$ cat src/rtl/posoco_scroller.sv
// Scrolling message source: a 64x8 segment RAM read through a rotating offset.
// Optional reverse scrolling (input dir) is enabled by defining POSOCO_SCROLL_REVERSE_EN.
//
// state | meaning
// IDLE  | scrolling halted, offset and len held, reads still serviced
// RUN   | divider counting, offset advances once per TICK_DIV cycles
module posoco_scroller #(
  parameter int unsigned TICK_DIV = 50000
) (
  input  logic       clk,
  input  logic       rst,
  input  logic       wr_en,
  input  logic [5:0] wr_addr,
  input  logic [7:0] wr_data,
  input  logic [6:0] msg_len,
  input  logic       start,
  input  logic       stop,
`ifdef POSOCO_SCROLL_REVERSE_EN
  input  logic       dir,
`endif
  input  logic       rd_req,
  input  logic [3:0] rd_digit,
  output logic       rd_valid,
  output logic [7:0] rd_data,
  output logic       running,
  output logic       wrap
);

  typedef enum logic {IDLE, RUN} state_t;

  localparam int DIV_W = 24;
  localparam logic [DIV_W-1:0] DIV_LAST = DIV_W'(TICK_DIV - 1);

  logic [7:0]       mem [64];
  state_t           state;
  logic [DIV_W-1:0] div_cnt;
  logic [5:0]       offset;
  logic [6:0]       len;

  logic       start_ok;
  logic       tick;
  logic [6:0] rd_sum;
  logic [5:0] rd_idx;
  logic [5:0] offset_next;
  logic       wrap_next;

  assign start_ok = start && (msg_len >= 7'd10) && (msg_len <= 7'd64);
  assign tick     = (state == RUN) && (div_cnt == DIV_LAST);
  assign running  = (state == RUN);

  // offset < len and digit <= 9 < len, so one conditional subtract brings s into 0..len-1
  always_comb begin
    rd_sum = {1'b0, offset} + {3'b000, rd_digit};
    rd_idx = 6'(rd_sum - ((rd_sum >= len) ? len : 7'd0));
  end

  always_comb begin
    offset_next = offset + 6'd1;
    wrap_next   = 1'b0;
`ifdef POSOCO_SCROLL_REVERSE_EN
    if (dir) begin
      if (offset == 6'd0) begin
        offset_next = 6'(len - 7'd1);
        wrap_next   = 1'b1;
      end else begin
        offset_next = offset - 6'd1;
      end
    end else if ({1'b0, offset} == len - 7'd1) begin
      offset_next = 6'd0;
      wrap_next   = 1'b1;
    end
`else
    if ({1'b0, offset} == len - 7'd1) begin
      offset_next = 6'd0;
      wrap_next   = 1'b1;
    end
`endif
  end

  // RAM contents survive reset; reset only blocks a same-cycle write
  always_ff @(posedge clk) begin
    if (wr_en && !rst) begin
      mem[wr_addr] <= wr_data;
    end
  end

  always_ff @(posedge clk) begin
    if (rst) begin
      rd_valid <= 1'b0;
      rd_data  <= 8'h00;
    end else begin
      rd_valid <= rd_req;
      if (rd_req) begin
        rd_data <= (rd_digit > 4'd9) ? 8'h00 : mem[rd_idx];
      end
    end
  end

  always_ff @(posedge clk) begin
    if (rst) begin
      state   <= IDLE;
      offset  <= 6'd0;
      len     <= 7'd10;
      div_cnt <= '0;
      wrap    <= 1'b0;
    end else begin
      wrap <= 1'b0;
      if (stop) begin
        state   <= IDLE;
        div_cnt <= '0;
      end else if (start_ok) begin
        state   <= RUN;
        len     <= msg_len;
        offset  <= 6'd0;
        div_cnt <= '0;
      end else if (state == RUN) begin
        if (tick) begin
          div_cnt <= '0;
          offset  <= offset_next;
          wrap    <= wrap_next;
        end else begin
          div_cnt <= div_cnt + 1'b1;
        end
      end
    end
  end

endmodule

$ cat config.mk
export PLATFORM = ihp-sg13g2
export DESIGN_NAME = posoco_scroller
export DESIGN_NICKNAME = d
export VERILOG_FILES = /design/src/rtl/posoco_scroller.sv
export SDC_FILE = /design/constraint.sdc
export NUM_CORES = 1
export LEC_CHECK = 0
export BUFFER_PORTS_ARGS = -buffer_cell sg13g2_buf_4
export CAP_MARGIN = 20
export CORE_MARGIN = 24
export CORE_UTILIZATION = 37
export CTS_CLUSTER_DIAMETER = 150
export DETAILED_ROUTE_END_ITERATION = 7
export SYNTH_ARGS = -nofsm -noshare
export SYNTH_HDL_FRONTEND = slang
export SYNTH_SLANG_ARGS = --single-unit
$ cat constraint.sdc
create_clock -name clk -period 2.49 [get_ports clk]
set_input_delay 0.1245 -clock clk [delete_from_list [all_inputs] [get_ports clk]]
set_output_delay 0.1245 -clock clk [all_outputs]
set_load 0.03 [all_outputs]
==> impl_metrics.env, run 1 <==
export IMPL_synth_comb_area_leader="multiplexers"
export IMPL_post_route_drc_count=0
export IMPL_antenna_left=0
export IMPL_vias_per_cell=6.031
export IMPL_yosysMostFrequentCell="mux2_1"
export IMPL_io_pins=42
export IMPL_dieArea_um2=176500
export IMPL_arrival_ns=3.06
export IMPL_synthMuxAreaShare_pct=26.50
export IMPL_synth_compound_area_share_pct=3.751
export IMPL_diodes=0
export IMPL_dr_first_iter_drc_count=929
export IMPL_drv_cap=0
export IMPL_critical_path_required_ns=2.71
export IMPL_slew_viol_final=0
export IMPL_outcome="complete, but fails checks"
export IMPL_path_clk_slew_ns=0.03
export IMPL_hold_violations=0
export IMPL_yosysTopAreaCell="dfrbpq_1"
export IMPL_whs_ns=0.1583
export IMPL_first_pass_iters=5
export IMPL_synthFlopType="dfrbpq_1"
export IMPL_clk_latency_ns=0.35
export IMPL_die_w_um=420.1
export IMPL_synth_distinct_cells=39
export IMPL_end_kind="register"
export IMPL_grt_pass1_wl_mm=159.7
export IMPL_criticalPathCategory="register to register"
export IMPL_worst_slack_ns=-0.3491
export IMPL_maxSlewHeadroom_pct=67.87
export IMPL_hold_path_end="offset[0]$_SDFFE_PP0P_"
export IMPL_skew_ns=0.02738
export IMPL_final_setup_tns_ns=-2.459
export IMPL_floorplan_rows=97
export IMPL_hp_class="input port to register"
export IMPL_grt_overflow_total=0
export IMPL_drive_gt1_share_pct=10.84
export IMPL_place_inst=3063
export IMPL_cts_sinks=560
export IMPL_tightest_slew_ns=0.8057
export IMPL_cts_tree="done"
export IMPL_min_from="rst"
export IMPL_antenna_found_initial=0
export IMPL_rsz0062_at_grt="yes"
export IMPL_numCtsBuffers=87
export IMPL_grt_pass1_vias=20600
export IMPL_yosysWarnings=1
export IMPL_synth_cells=2307
export IMPL_period_share_pct=114.0
export IMPL_fmax_mhz=352.2
export IMPL_start_util_pct=37.57
export IMPL_drt_wl_total_mm=108.3
export IMPL_r2r_cells=20
export IMPL_grt_max_degree=17
export IMPL_h_tree_depth=4
export IMPL_final_net_count=3260
export IMPL_crit_fanout=7
export IMPL_cts_path_max_buffers=3
export IMPL_fanout_violations=1
export IMPL_syn_area_per_cell_um2=22.21
export IMPL_synth_area_leaders="dfrbpq_1 54%, mux2_1 21%, mux4_1 5.5%"
export IMPL_fin_cells=3237
export IMPL_gp_congestion=0.4875
export IMPL_fin_crit_ns=2.839
export IMPL_synth_simple_area_share_pct=9.093
export IMPL_hpwlAfterDp_mm=81.52
export IMPL_ys_seq_area_share_pct=53.54
export IMPL_synth_xor_area_share_pct=1.331
export IMPL_yosys_area_top_type_share_pct=53.54
export IMPL_yosys_register_bits=560
export IMPL_r2r_start="offset[2]$_SDFFE_PP0P_"
export IMPL_violations="fanout limit, setup timing"
export IMPL_syn_area_um2=51240
export IMPL_setup_viol=8
export IMPL_tap_cells=0
export IMPL_area_delta_synth_final_pct=23.43
export IMPL_p_leak_nw=5024
export IMPL_startpoint_type="register"
export IMPL_vias=19520
export IMPL_numPortBuffers=41
export IMPL_coreArea_um2=136400
export IMPL_reg2reg_to="rd_data[6]$_SDFFE_PP0P_"
export IMPL_vdd_ir_drop_max_v=0.005673
export IMPL_hold_path_depth=3
export IMPL_root_buffer="buf_16"
export IMPL_ff2ff_setup_slack_ns=-0.35
export IMPL_grt_usage_pct=7.803
export IMPL_p_per_area_nw_per_um2=393.1
export IMPL_netlist_top_cells_count="593 x mux2_1, 560 x dfrbpq_1, 182 x buf_1"
export IMPL_die_h_um=420.1
export IMPL_routedWlPerCell_um=33.46
flip-flops by register name, indices dropped and copies added (netlist names):
name and cells:
len 7, rd_valid 1, running 1, div_cnt 24, wrap 1, rd_data 8, mem 512, offset 6
area by class of cell:
cell class	count	area (µm²)
Clock buffer	97	4400
Fill cell	7532	73150
Inverter	37	201.4
Multi-Input combinational cell	1439	21040
Sequential cell	560	27440
Tie cell	560	4064
Timing Repair Buffer	544	6104
cell usage in the layout, fill, tap and decap left out, types with 4 or more instances in the layout:
cell type      netlist  final
xor2_1              18     18
and2_1              22     21
a21oi_2              1     10
a21oi_1             47     38
nand3_1             85     85
nor2b_1             14     14
nor2_1             137    130
xnor2_1             29     29
nand2_1            113    106
dfrbpq_1           560    558
nand4_1             25     25
nor4_2               3      6
buf_8               25     49
or2_1               20     20
mux4_1              74     74
o21ai_1             83     83
a221oi_1            17     17
inv_1               37     37
nor3_1              43     36
and3_1               7      5
nand2b_1            17     16
or4_1                5      5
nand3b_1             4      4
buf_1              182    337
buf_16               3    114
mux2_1             593    592
buf_4               30     59
nand2_2              3     10
a21o_1               8      7
a22oi_1             35     35
tiehi                1    560
nor3_2               3     10
dlygate4sd3_1        0     18
buf_2               30     64
or3_1                5      5
nor4_1              11      8
nor2_2              11     18
metrics by stage:
step | power [mW] | utilization [%] | instance area [µm²] | setup slack [ns]
global route | 25.50 | 46.37 | 63250 | -0.5343
finish | 24.86 | 46.37 | 63250 | -0.3491
detailed placement | 16.19 | 42.01 | 57300 | -0.5108
floorplan | 15.29 | - | 55300 | 0.01611
CTS | 24.78 | 45.91 | 62610 | -0.3834
global placement | 16.13 | 42.00 | 57290 | -0.5064
where the power goes:
part	total [mW]	switching, mW	internal, mW
clock network	8.47	2.81	5.65
registers	13.4	0.253	13.1
logic	3.04	1.34	1.71
metal layers:
metal | vias up | track usage (%) | wire length [µm]
Metal5 | - | 0 | 162
Metal4 | 14 | 0.1131 | 2555
Metal3 | 366 | 13.15 | 49700
Metal2 | 9174 | 18.43 | 55890
Metal1 | 9967 | - | -
how the worst max path moves through the flow:
stage	startpoint	cells past startpoint	end
2_1_floorplan	offset[0]$_SDFFE_PP0P_	19	rd_data[2]$_SDFFE_PP0P_
3_3_place_gp	offset[1]$_SDFFE_PP0P_	18	rd_data[4]$_SDFFE_PP0P_
3_5_place_dp	offset[1]$_SDFFE_PP0P_	19	rd_data[5]$_SDFFE_PP0P_
4_1_cts	offset[1]$_SDFFE_PP0P_	16	rd_data[0]$_SDFFE_PP0P_
5_1_grt	offset[1]$_SDFFE_PP0P_	17	rd_data[1]$_SDFFE_PP0P_
6_report	offset[2]$_SDFFE_PP0P_	20	rd_data[6]$_SDFFE_PP0P_
worst max-delay path, cell delays in order, from the launching register on:
cell and delay [ns]:
dfrbpq_1 0.24, nor2_1 0.12, nor3_1 0.08, a221oi_1 0.25, buf_8 0.15, buf_8 0.07
mux2_1 0.09, a22oi_1 0.11, buf_1 0.12, nor4_2 0.20, or3_1 0.20, buf_8 0.12
buf_8 0.08, buf_16 0.07, buf_8 0.08, mux2_1 0.18, a21oi_2 0.07, nand4_1 0.18
buf_2 0.13, nand4_1 0.06, nand4_1 0.09
timing repair:
item | 4_1_cts | 5_1_grt
endpoints found under the hold margin | 37 | 0
setup buffers | 30 | 38
pin swaps | 59 | 74
hold buffers | 18 | 0
resized for setup | 58 | 58
setup endpoints to repair | 8 | 10
cell families after synthesis:
group,after synthesis
compound gates,191
xor+xnor,47
buf+inv,307
flops,560
mux,667
other cells,1
simple gates,534
(Power assumes the default switching activity.)
==> run 2: changes to the inputs <==
Settings changed: CORE_UTILIZATION 37 to 55, PLACE_DENSITY set to 0.77.
==> impl_metrics.env, run 2 (synthesized netlist as in run 1, its figures left out) <==
export IMPL_outcome="complete, but fails checks"
export IMPL_violations="fanout limit, setup timing"
export IMPL_criticalPathCategory="register to register"
export IMPL_floorplan_rows=80
export IMPL_largest_register_ffs=512
export IMPL_reg_largest_list="mem x512, div_cnt x24, rd_data x8"
export IMPL_power_internal_mw=20.51
export IMPL_area_delta_synth_final_pct=23.95
export IMPL_p_clk_share_pct=33.8
export IMPL_dr_first_iter_drc_count=1333
export IMPL_die_h_um=353.2
export IMPL_vias_per_cell=6.228
export IMPL_final_core_util_pct=68.91
export IMPL_crit_fanout=6
export IMPL_numCtsBuffers=87
export IMPL_h_tree_depth=4
export IMPL_diodes=0
export IMPL_final_net_count=3278
export IMPL_fanout_violations=1
export IMPL_drt_wl_total_mm=107.4
export IMPL_place_ws_ns=-0.5300
export IMPL_hpwlAfterDp_mm=79.08
export IMPL_tap_cells=0
export IMPL_dieArea_um2=124800
export IMPL_wl_metal4_mm=5.360
export IMPL_p_sw_share_pct=17.60
export IMPL_setup_viol=8
export IMPL_grt_max_degree=17
export IMPL_routedWlPerCell_um=32.98
export IMPL_coreArea_um2=92170
export IMPL_critical_path_required_ns=2.69
export IMPL_use_metal2_pct=26.50
export IMPL_finalPower_mw=24.90
export IMPL_start_util_pct=55.59
export IMPL_grt_overflow_total=0
export IMPL_metal3_usage_pct=17.47
export IMPL_post_route_drc_count=0
export IMPL_metal3WireLength_mm=47.24
export IMPL_hp_class="input port to register"
export IMPL_grt_pass1_vias=21000
export IMPL_p_sw_mw=4.383
export IMPL_clk_latency_ns=0.34
export IMPL_seq_power_share_pct=53.7
export IMPL_p_comb_share_pct=12.6
export IMPL_hold_violations=0
export IMPL_period_share_pct=112.3
export IMPL_die_w_um=353.2
export IMPL_maxSlewHeadroom_pct=80.68
export IMPL_drv_cap=0
export IMPL_vias=20270
export IMPL_p_leak_nw=2309
export IMPL_startpoint_type="register"
export IMPL_fmax_mhz=357.5
export IMPL_cts_tree="done"
export IMPL_first_pass_iters=5
export IMPL_skew_ns=0.01389
export IMPL_rsz0062_at_grt="yes"
export IMPL_grt_usage_pct=10.89
export IMPL_drive_gt1_share_pct=10.94
export IMPL_antenna_left=0
export IMPL_vdd_ir_drop_max_v=0.009558
export IMPL_grt_pass1_wl_mm=159.8
export IMPL_arrival_ns=3.00
export IMPL_numPortBuffers=41
export IMPL_path_clk_slew_ns=0.02
export IMPL_tightest_slew_ns=0.4844
export IMPL_final_cell_mix="590 x mux2_1, 560 x tiehi, 559 x dfrbpq_1, 346 x buf_1, 127 x nor2_1"
export IMPL_end_kind="register"
export IMPL_top_usage_layer="Metal2"
export IMPL_largest_register="mem"
export IMPL_cts_sinks=560
export IMPL_use_metal4_pct=0.4911
export IMPL_io_pins=42
export IMPL_slew_viol_final=0
export IMPL_p_per_area_nw_per_um2=392.0
export IMPL_worst_slack_ns=-0.3071
export IMPL_final_common_cell="mux2_1"
export IMPL_cts_path_max_buffers=3
export IMPL_fillers=3788
export IMPL_fin_crit_ns=2.797
export IMPL_gp_congestion=0.4981
export IMPL_root_buffer="buf_16"
export IMPL_antenna_found_initial=0
export IMPL_final_setup_tns_ns=-2.265
export IMPL_wl_metal2_mm=54.63
-- run 2: per-layer routing --
metal	vias up	share of wire, %
Metal1	10010	-
Metal4	14	5.0
Metal2	9526	51
Metal5	-	0.12
Metal3	725	44
-- run 2: final timing paths --
| kind | slack (ns) | cells after the start | to | start |
|---|---|---|---|---|
| max | -0.31 | 22 | rd_data[5]$_SDFFE_PP0P_ | offset[1]$_SDFFE_PP0P_ |
| min | 0.13 | 4 | running$_SDFFE_PP0P_ | start |
| max reg2reg | -0.31 | 22 | rd_data[5]$_SDFFE_PP0P_ | offset[1]$_SDFFE_PP0P_ |
| min reg2reg | 0.31 | 2 | mem[5][0]$_DFFE_PP_ | mem[5][0]$_DFFE_PP_ |
-- run 2: power by group through the flow --
stage / Combinational, mW / Sequential [mW] / Clock [mW]
after detailed placement: 2.75 / 13.4 / 0
after floorplan: 1.95 / 13.3 / 0
after global routing: 3.31 / 13.4 / 8.73
after CTS: 2.96 / 13.4 / 8.43
after global placement: 2.70 / 13.4 / 0
final: 3.13 / 13.4 / 8.41
-- run 2: critical path, cell delays in order, from the launching register on --
cell,delay [ns]
dfrbpq_2,0.21
buf_8,0.09
nor2_2,0.09
buf_1,0.10
nor2_2,0.04
a221oi_1,0.12
buf_2,0.14
buf_1,0.09
buf_2,0.09
and2_1,0.10
and2_2,0.14
nor4_2,0.06
a21o_1,0.13
nor2_2,0.09
buf_8,0.12
buf_16,0.08
buf_16,0.06
buf_16,0.07
mux4_1,0.23
mux2_1,0.16
a22oi_1,0.10
o21ai_1,0.14
or4_1,0.21
-- run 2: timing repair --
action	4_1_cts	5_1_grt
hold endpoints to repair	33	0
gates cloned	0	0
setup endpoints to repair	8	10
hold buffers	18	0
pin swaps	44	57
gates resized for setup	70	52
setup buffers	38	31
-- run 2: through the flow --
stage / instances / area, µm² / hold WS, ns
global route: 3255 / 63510 / 0.08109
CTS: 3228 / 62940 / 0.04276
global placement: 3073 / 57400 / 0.2930
finish: 3255 / 63510 / 0.1289
detailed placement: 3075 / 57410 / 0.2958
floorplan: 2866 / 55300 / 0.2303
-- run 2: layout make-up --
class	count	area (µm²)	area share (%)
clock buffer	97	4400	6.928
tie	560	4064	6.399
multi-input combinational	1439	21030	33.11
inverter	37	201.4	0.3171
timing repair buffer	562	6383	10.05
sequential	560	27440	43.20
==> run 3: changes to the inputs <==
Settings changed: PLACE_DENSITY 0.77 to 0.78.
==> impl_metrics.env, run 3 (synthesized netlist as in run 1, its figures left out) <==
export IMPL_outcome="complete, but fails checks"
export IMPL_violations="fanout limit, setup timing"
export IMPL_fanout_violations=1
export IMPL_vdd_ir_drop_max_v=0.01402
export IMPL_slew_viol_final=0
export IMPL_vias_per_cell=6.237
export IMPL_crit_end="rd_data[6]$_SDFFE_PP0P_"
export IMPL_whs_ns=0.04104
export IMPL_largest_register_ffs=512
export IMPL_wl_metal2_mm=53.94
export IMPL_worst_slack_ns=-0.2447
export IMPL_dieArea_um2=124800
export IMPL_grt_usage_pct=10.74
export IMPL_drive_gt1_share_pct=11.09
export IMPL_cp_startpoint="offset[1]$_SDFFE_PP0P_"
export IMPL_hp_class="input port to register"
export IMPL_setup_viol=8
export IMPL_vias=20020
export IMPL_place_inst=3059
export IMPL_hpwlAfterDp_mm=78.42
export IMPL_r2r_start="offset[1]$_SDFFE_PP0P_"
export IMPL_grt_pass1_wl_mm=157.5
export IMPL_numCtsBuffers=87
export IMPL_p_sw_mw=4.369
export IMPL_grt_pass1_vias=20750
export IMPL_p_leak_nw=2332
export IMPL_cts_sinks=560
export IMPL_antenna_found_initial=0
export IMPL_skew_ns=0.01060
export IMPL_postLayoutCellArea_um2=62790
export IMPL_io_pins=42
export IMPL_clk_latency_ns=0.33
export IMPL_h_tree_depth=4
export IMPL_placed_area_um2=57200
export IMPL_area_delta_synth_final_pct=22.55
export IMPL_final_core_util_pct=68.13
export IMPL_floorplan_rows=80
export IMPL_cts_path_max_buffers=3
export IMPL_grt_overflow_total=0
export IMPL_seq_power_share_pct=53.9
export IMPL_first_pass_iters=5
export IMPL_crit_fanout=8
export IMPL_p_comb_share_pct=12.1
export IMPL_period_share_pct=109.8
export IMPL_root_buffer="buf_16"
export IMPL_p_per_area_nw_per_um2=394.8
export IMPL_p_clk_share_pct=34.0
export IMPL_tightest_slew_ns=0.6579
export IMPL_largest_register="mem"
export IMPL_r2r_cells=21
export IMPL_p_sw_share_pct=17.62
export IMPL_final_net_count=3232
export IMPL_gp_congestion=0.5278
export IMPL_start_util_pct=55.59
export IMPL_fin_cells=3209
export IMPL_numPortBuffers=41
export IMPL_drt_wl_total_mm=105.8
export IMPL_rsz0062_at_grt="yes"
export IMPL_die_w_um=353.2
export IMPL_metal3WireLength_mm=47.48
export IMPL_tap_cells=0
export IMPL_cts_tree="done"
export IMPL_top_layer="Metal5"
export IMPL_power_internal_mw=20.42
export IMPL_diodes=0
export IMPL_dr_first_iter_drc_count=1222
export IMPL_hold_violations=0
export IMPL_startpoint_type="register"
export IMPL_ff2ff_setup_slack_ns=-0.24
export IMPL_end_kind="register"
export IMPL_final_cell_mix="592 x mux2_1, 560 x tiehi, 559 x dfrbpq_1, 302 x buf_1, 129 x nor2_1"
export IMPL_fmax_mhz=365.7
export IMPL_path_clk_slew_ns=0.03
export IMPL_reg_largest_list="mem x512, div_cnt x24, rd_data x8"
export IMPL_coreArea_um2=92170
export IMPL_routedWlPerCell_um=32.96
export IMPL_critical_path_required_ns=2.68
export IMPL_hold_path_depth=2
export IMPL_place_ws_ns=-0.3906
export IMPL_die_h_um=353.2
export IMPL_maxSlewHeadroom_pct=73.76
export IMPL_criticalPathCategory="register to register"
export IMPL_finalPower_mw=24.79
export IMPL_fillers=3858
export IMPL_reg2reg_to="rd_data[6]$_SDFFE_PP0P_"
export IMPL_grt_max_degree=17
export IMPL_final_common_cell="mux2_1"
export IMPL_final_setup_tns_ns=-1.853
export IMPL_arrival_ns=2.93
export IMPL_fin_crit_ns=2.735
export IMPL_wl_metal4_mm=4.234
export IMPL_drv_cap=0
export IMPL_post_route_drc_count=0
export IMPL_antenna_left=0
-- run 3: changes by cell type in the layout (fill, tap and decap cells not counted), sizes merged --
cell / before / now
buf: 641 / 601
dlygate4sd3: 18 / 12
-- run 3: final cells by class --
cell class | instances | area, µm² | share of cell area, %
Timing Repair Buffer | 516 | 5672 | 9.033
Sequential cell | 560 | 27440 | 43.69
Tie cell | 560 | 4064 | 6.472
Clock buffer | 97 | 4400 | 7.007
Inverter | 37 | 201.4 | 0.3207
Multi-Input combinational cell | 1439 | 21020 | 33.47
-- run 3: routing by layer --
layer / up-vias / GRT usage (%)
Metal2: 9478 / 25.94
Metal4: 15 / 0.3508
Metal1: 9887 / -
Metal3: 635 / 17.49
Metal5: - / 0
-- run 3: worst min-delay path by stage --
stage | from | end | slack [ns]
2_1_floorplan | msg_len[0] | len[0]$_SDFFE_PP0P_ | 0.23
3_3_place_gp | mem[10][1]$_DFFE_PP_ | mem[10][1]$_DFFE_PP_ | 0.29
3_5_place_dp | mem[12][1]$_DFFE_PP_ | mem[12][1]$_DFFE_PP_ | 0.30
4_1_cts | msg_len[3] | len[3]$_SDFFE_PP1P_ | 0.003
5_1_grt | msg_len[3] | len[3]$_SDFFE_PP1P_ | 0.009
6_report | wr_data[5] | mem[46][5]$_DFFE_PP_ | 0.04
-- run 3: power by group through the flow --
stage / Clock, mW / Sequential, mW / Combinational [mW]
finish: 8.43 / 13.4 / 2.99
global placement: 0 / 13.4 / 2.66
CTS: 8.44 / 13.4 / 2.87
detailed placement: 0 / 13.4 / 2.71
floorplan: 0 / 13.3 / 1.95
global route: 8.76 / 13.4 / 3.17
-- run 3: worst max-delay path: stages (launching register included) --
cell and delay (ns):
dfrbpq_2 0.20, a22oi_1 0.15, buf_1 0.12, nor2_2 0.03
a221oi_1 0.13, buf_2 0.14, buf_1 0.08, mux2_1 0.16
o21ai_1 0.05, buf_2 0.13, and3_1 0.13, a21o_1 0.13
nor2_2 0.05, buf_8 0.12, buf_16 0.09, buf_4 0.09
buf_4 0.10, mux2_1 0.13, nand2_1 0.05, nand4_1 0.07
nand4_1 0.32, nand4_1 0.11
-- run 3: what timing repair did --
action	in CTS	in global routing
pin swaps	42	33
endpoints found under the hold margin	22	0
endpoints found under the setup margin	8	9
setup buffers	24	17
hold buffers	12	0
gates resized for setup	61	33
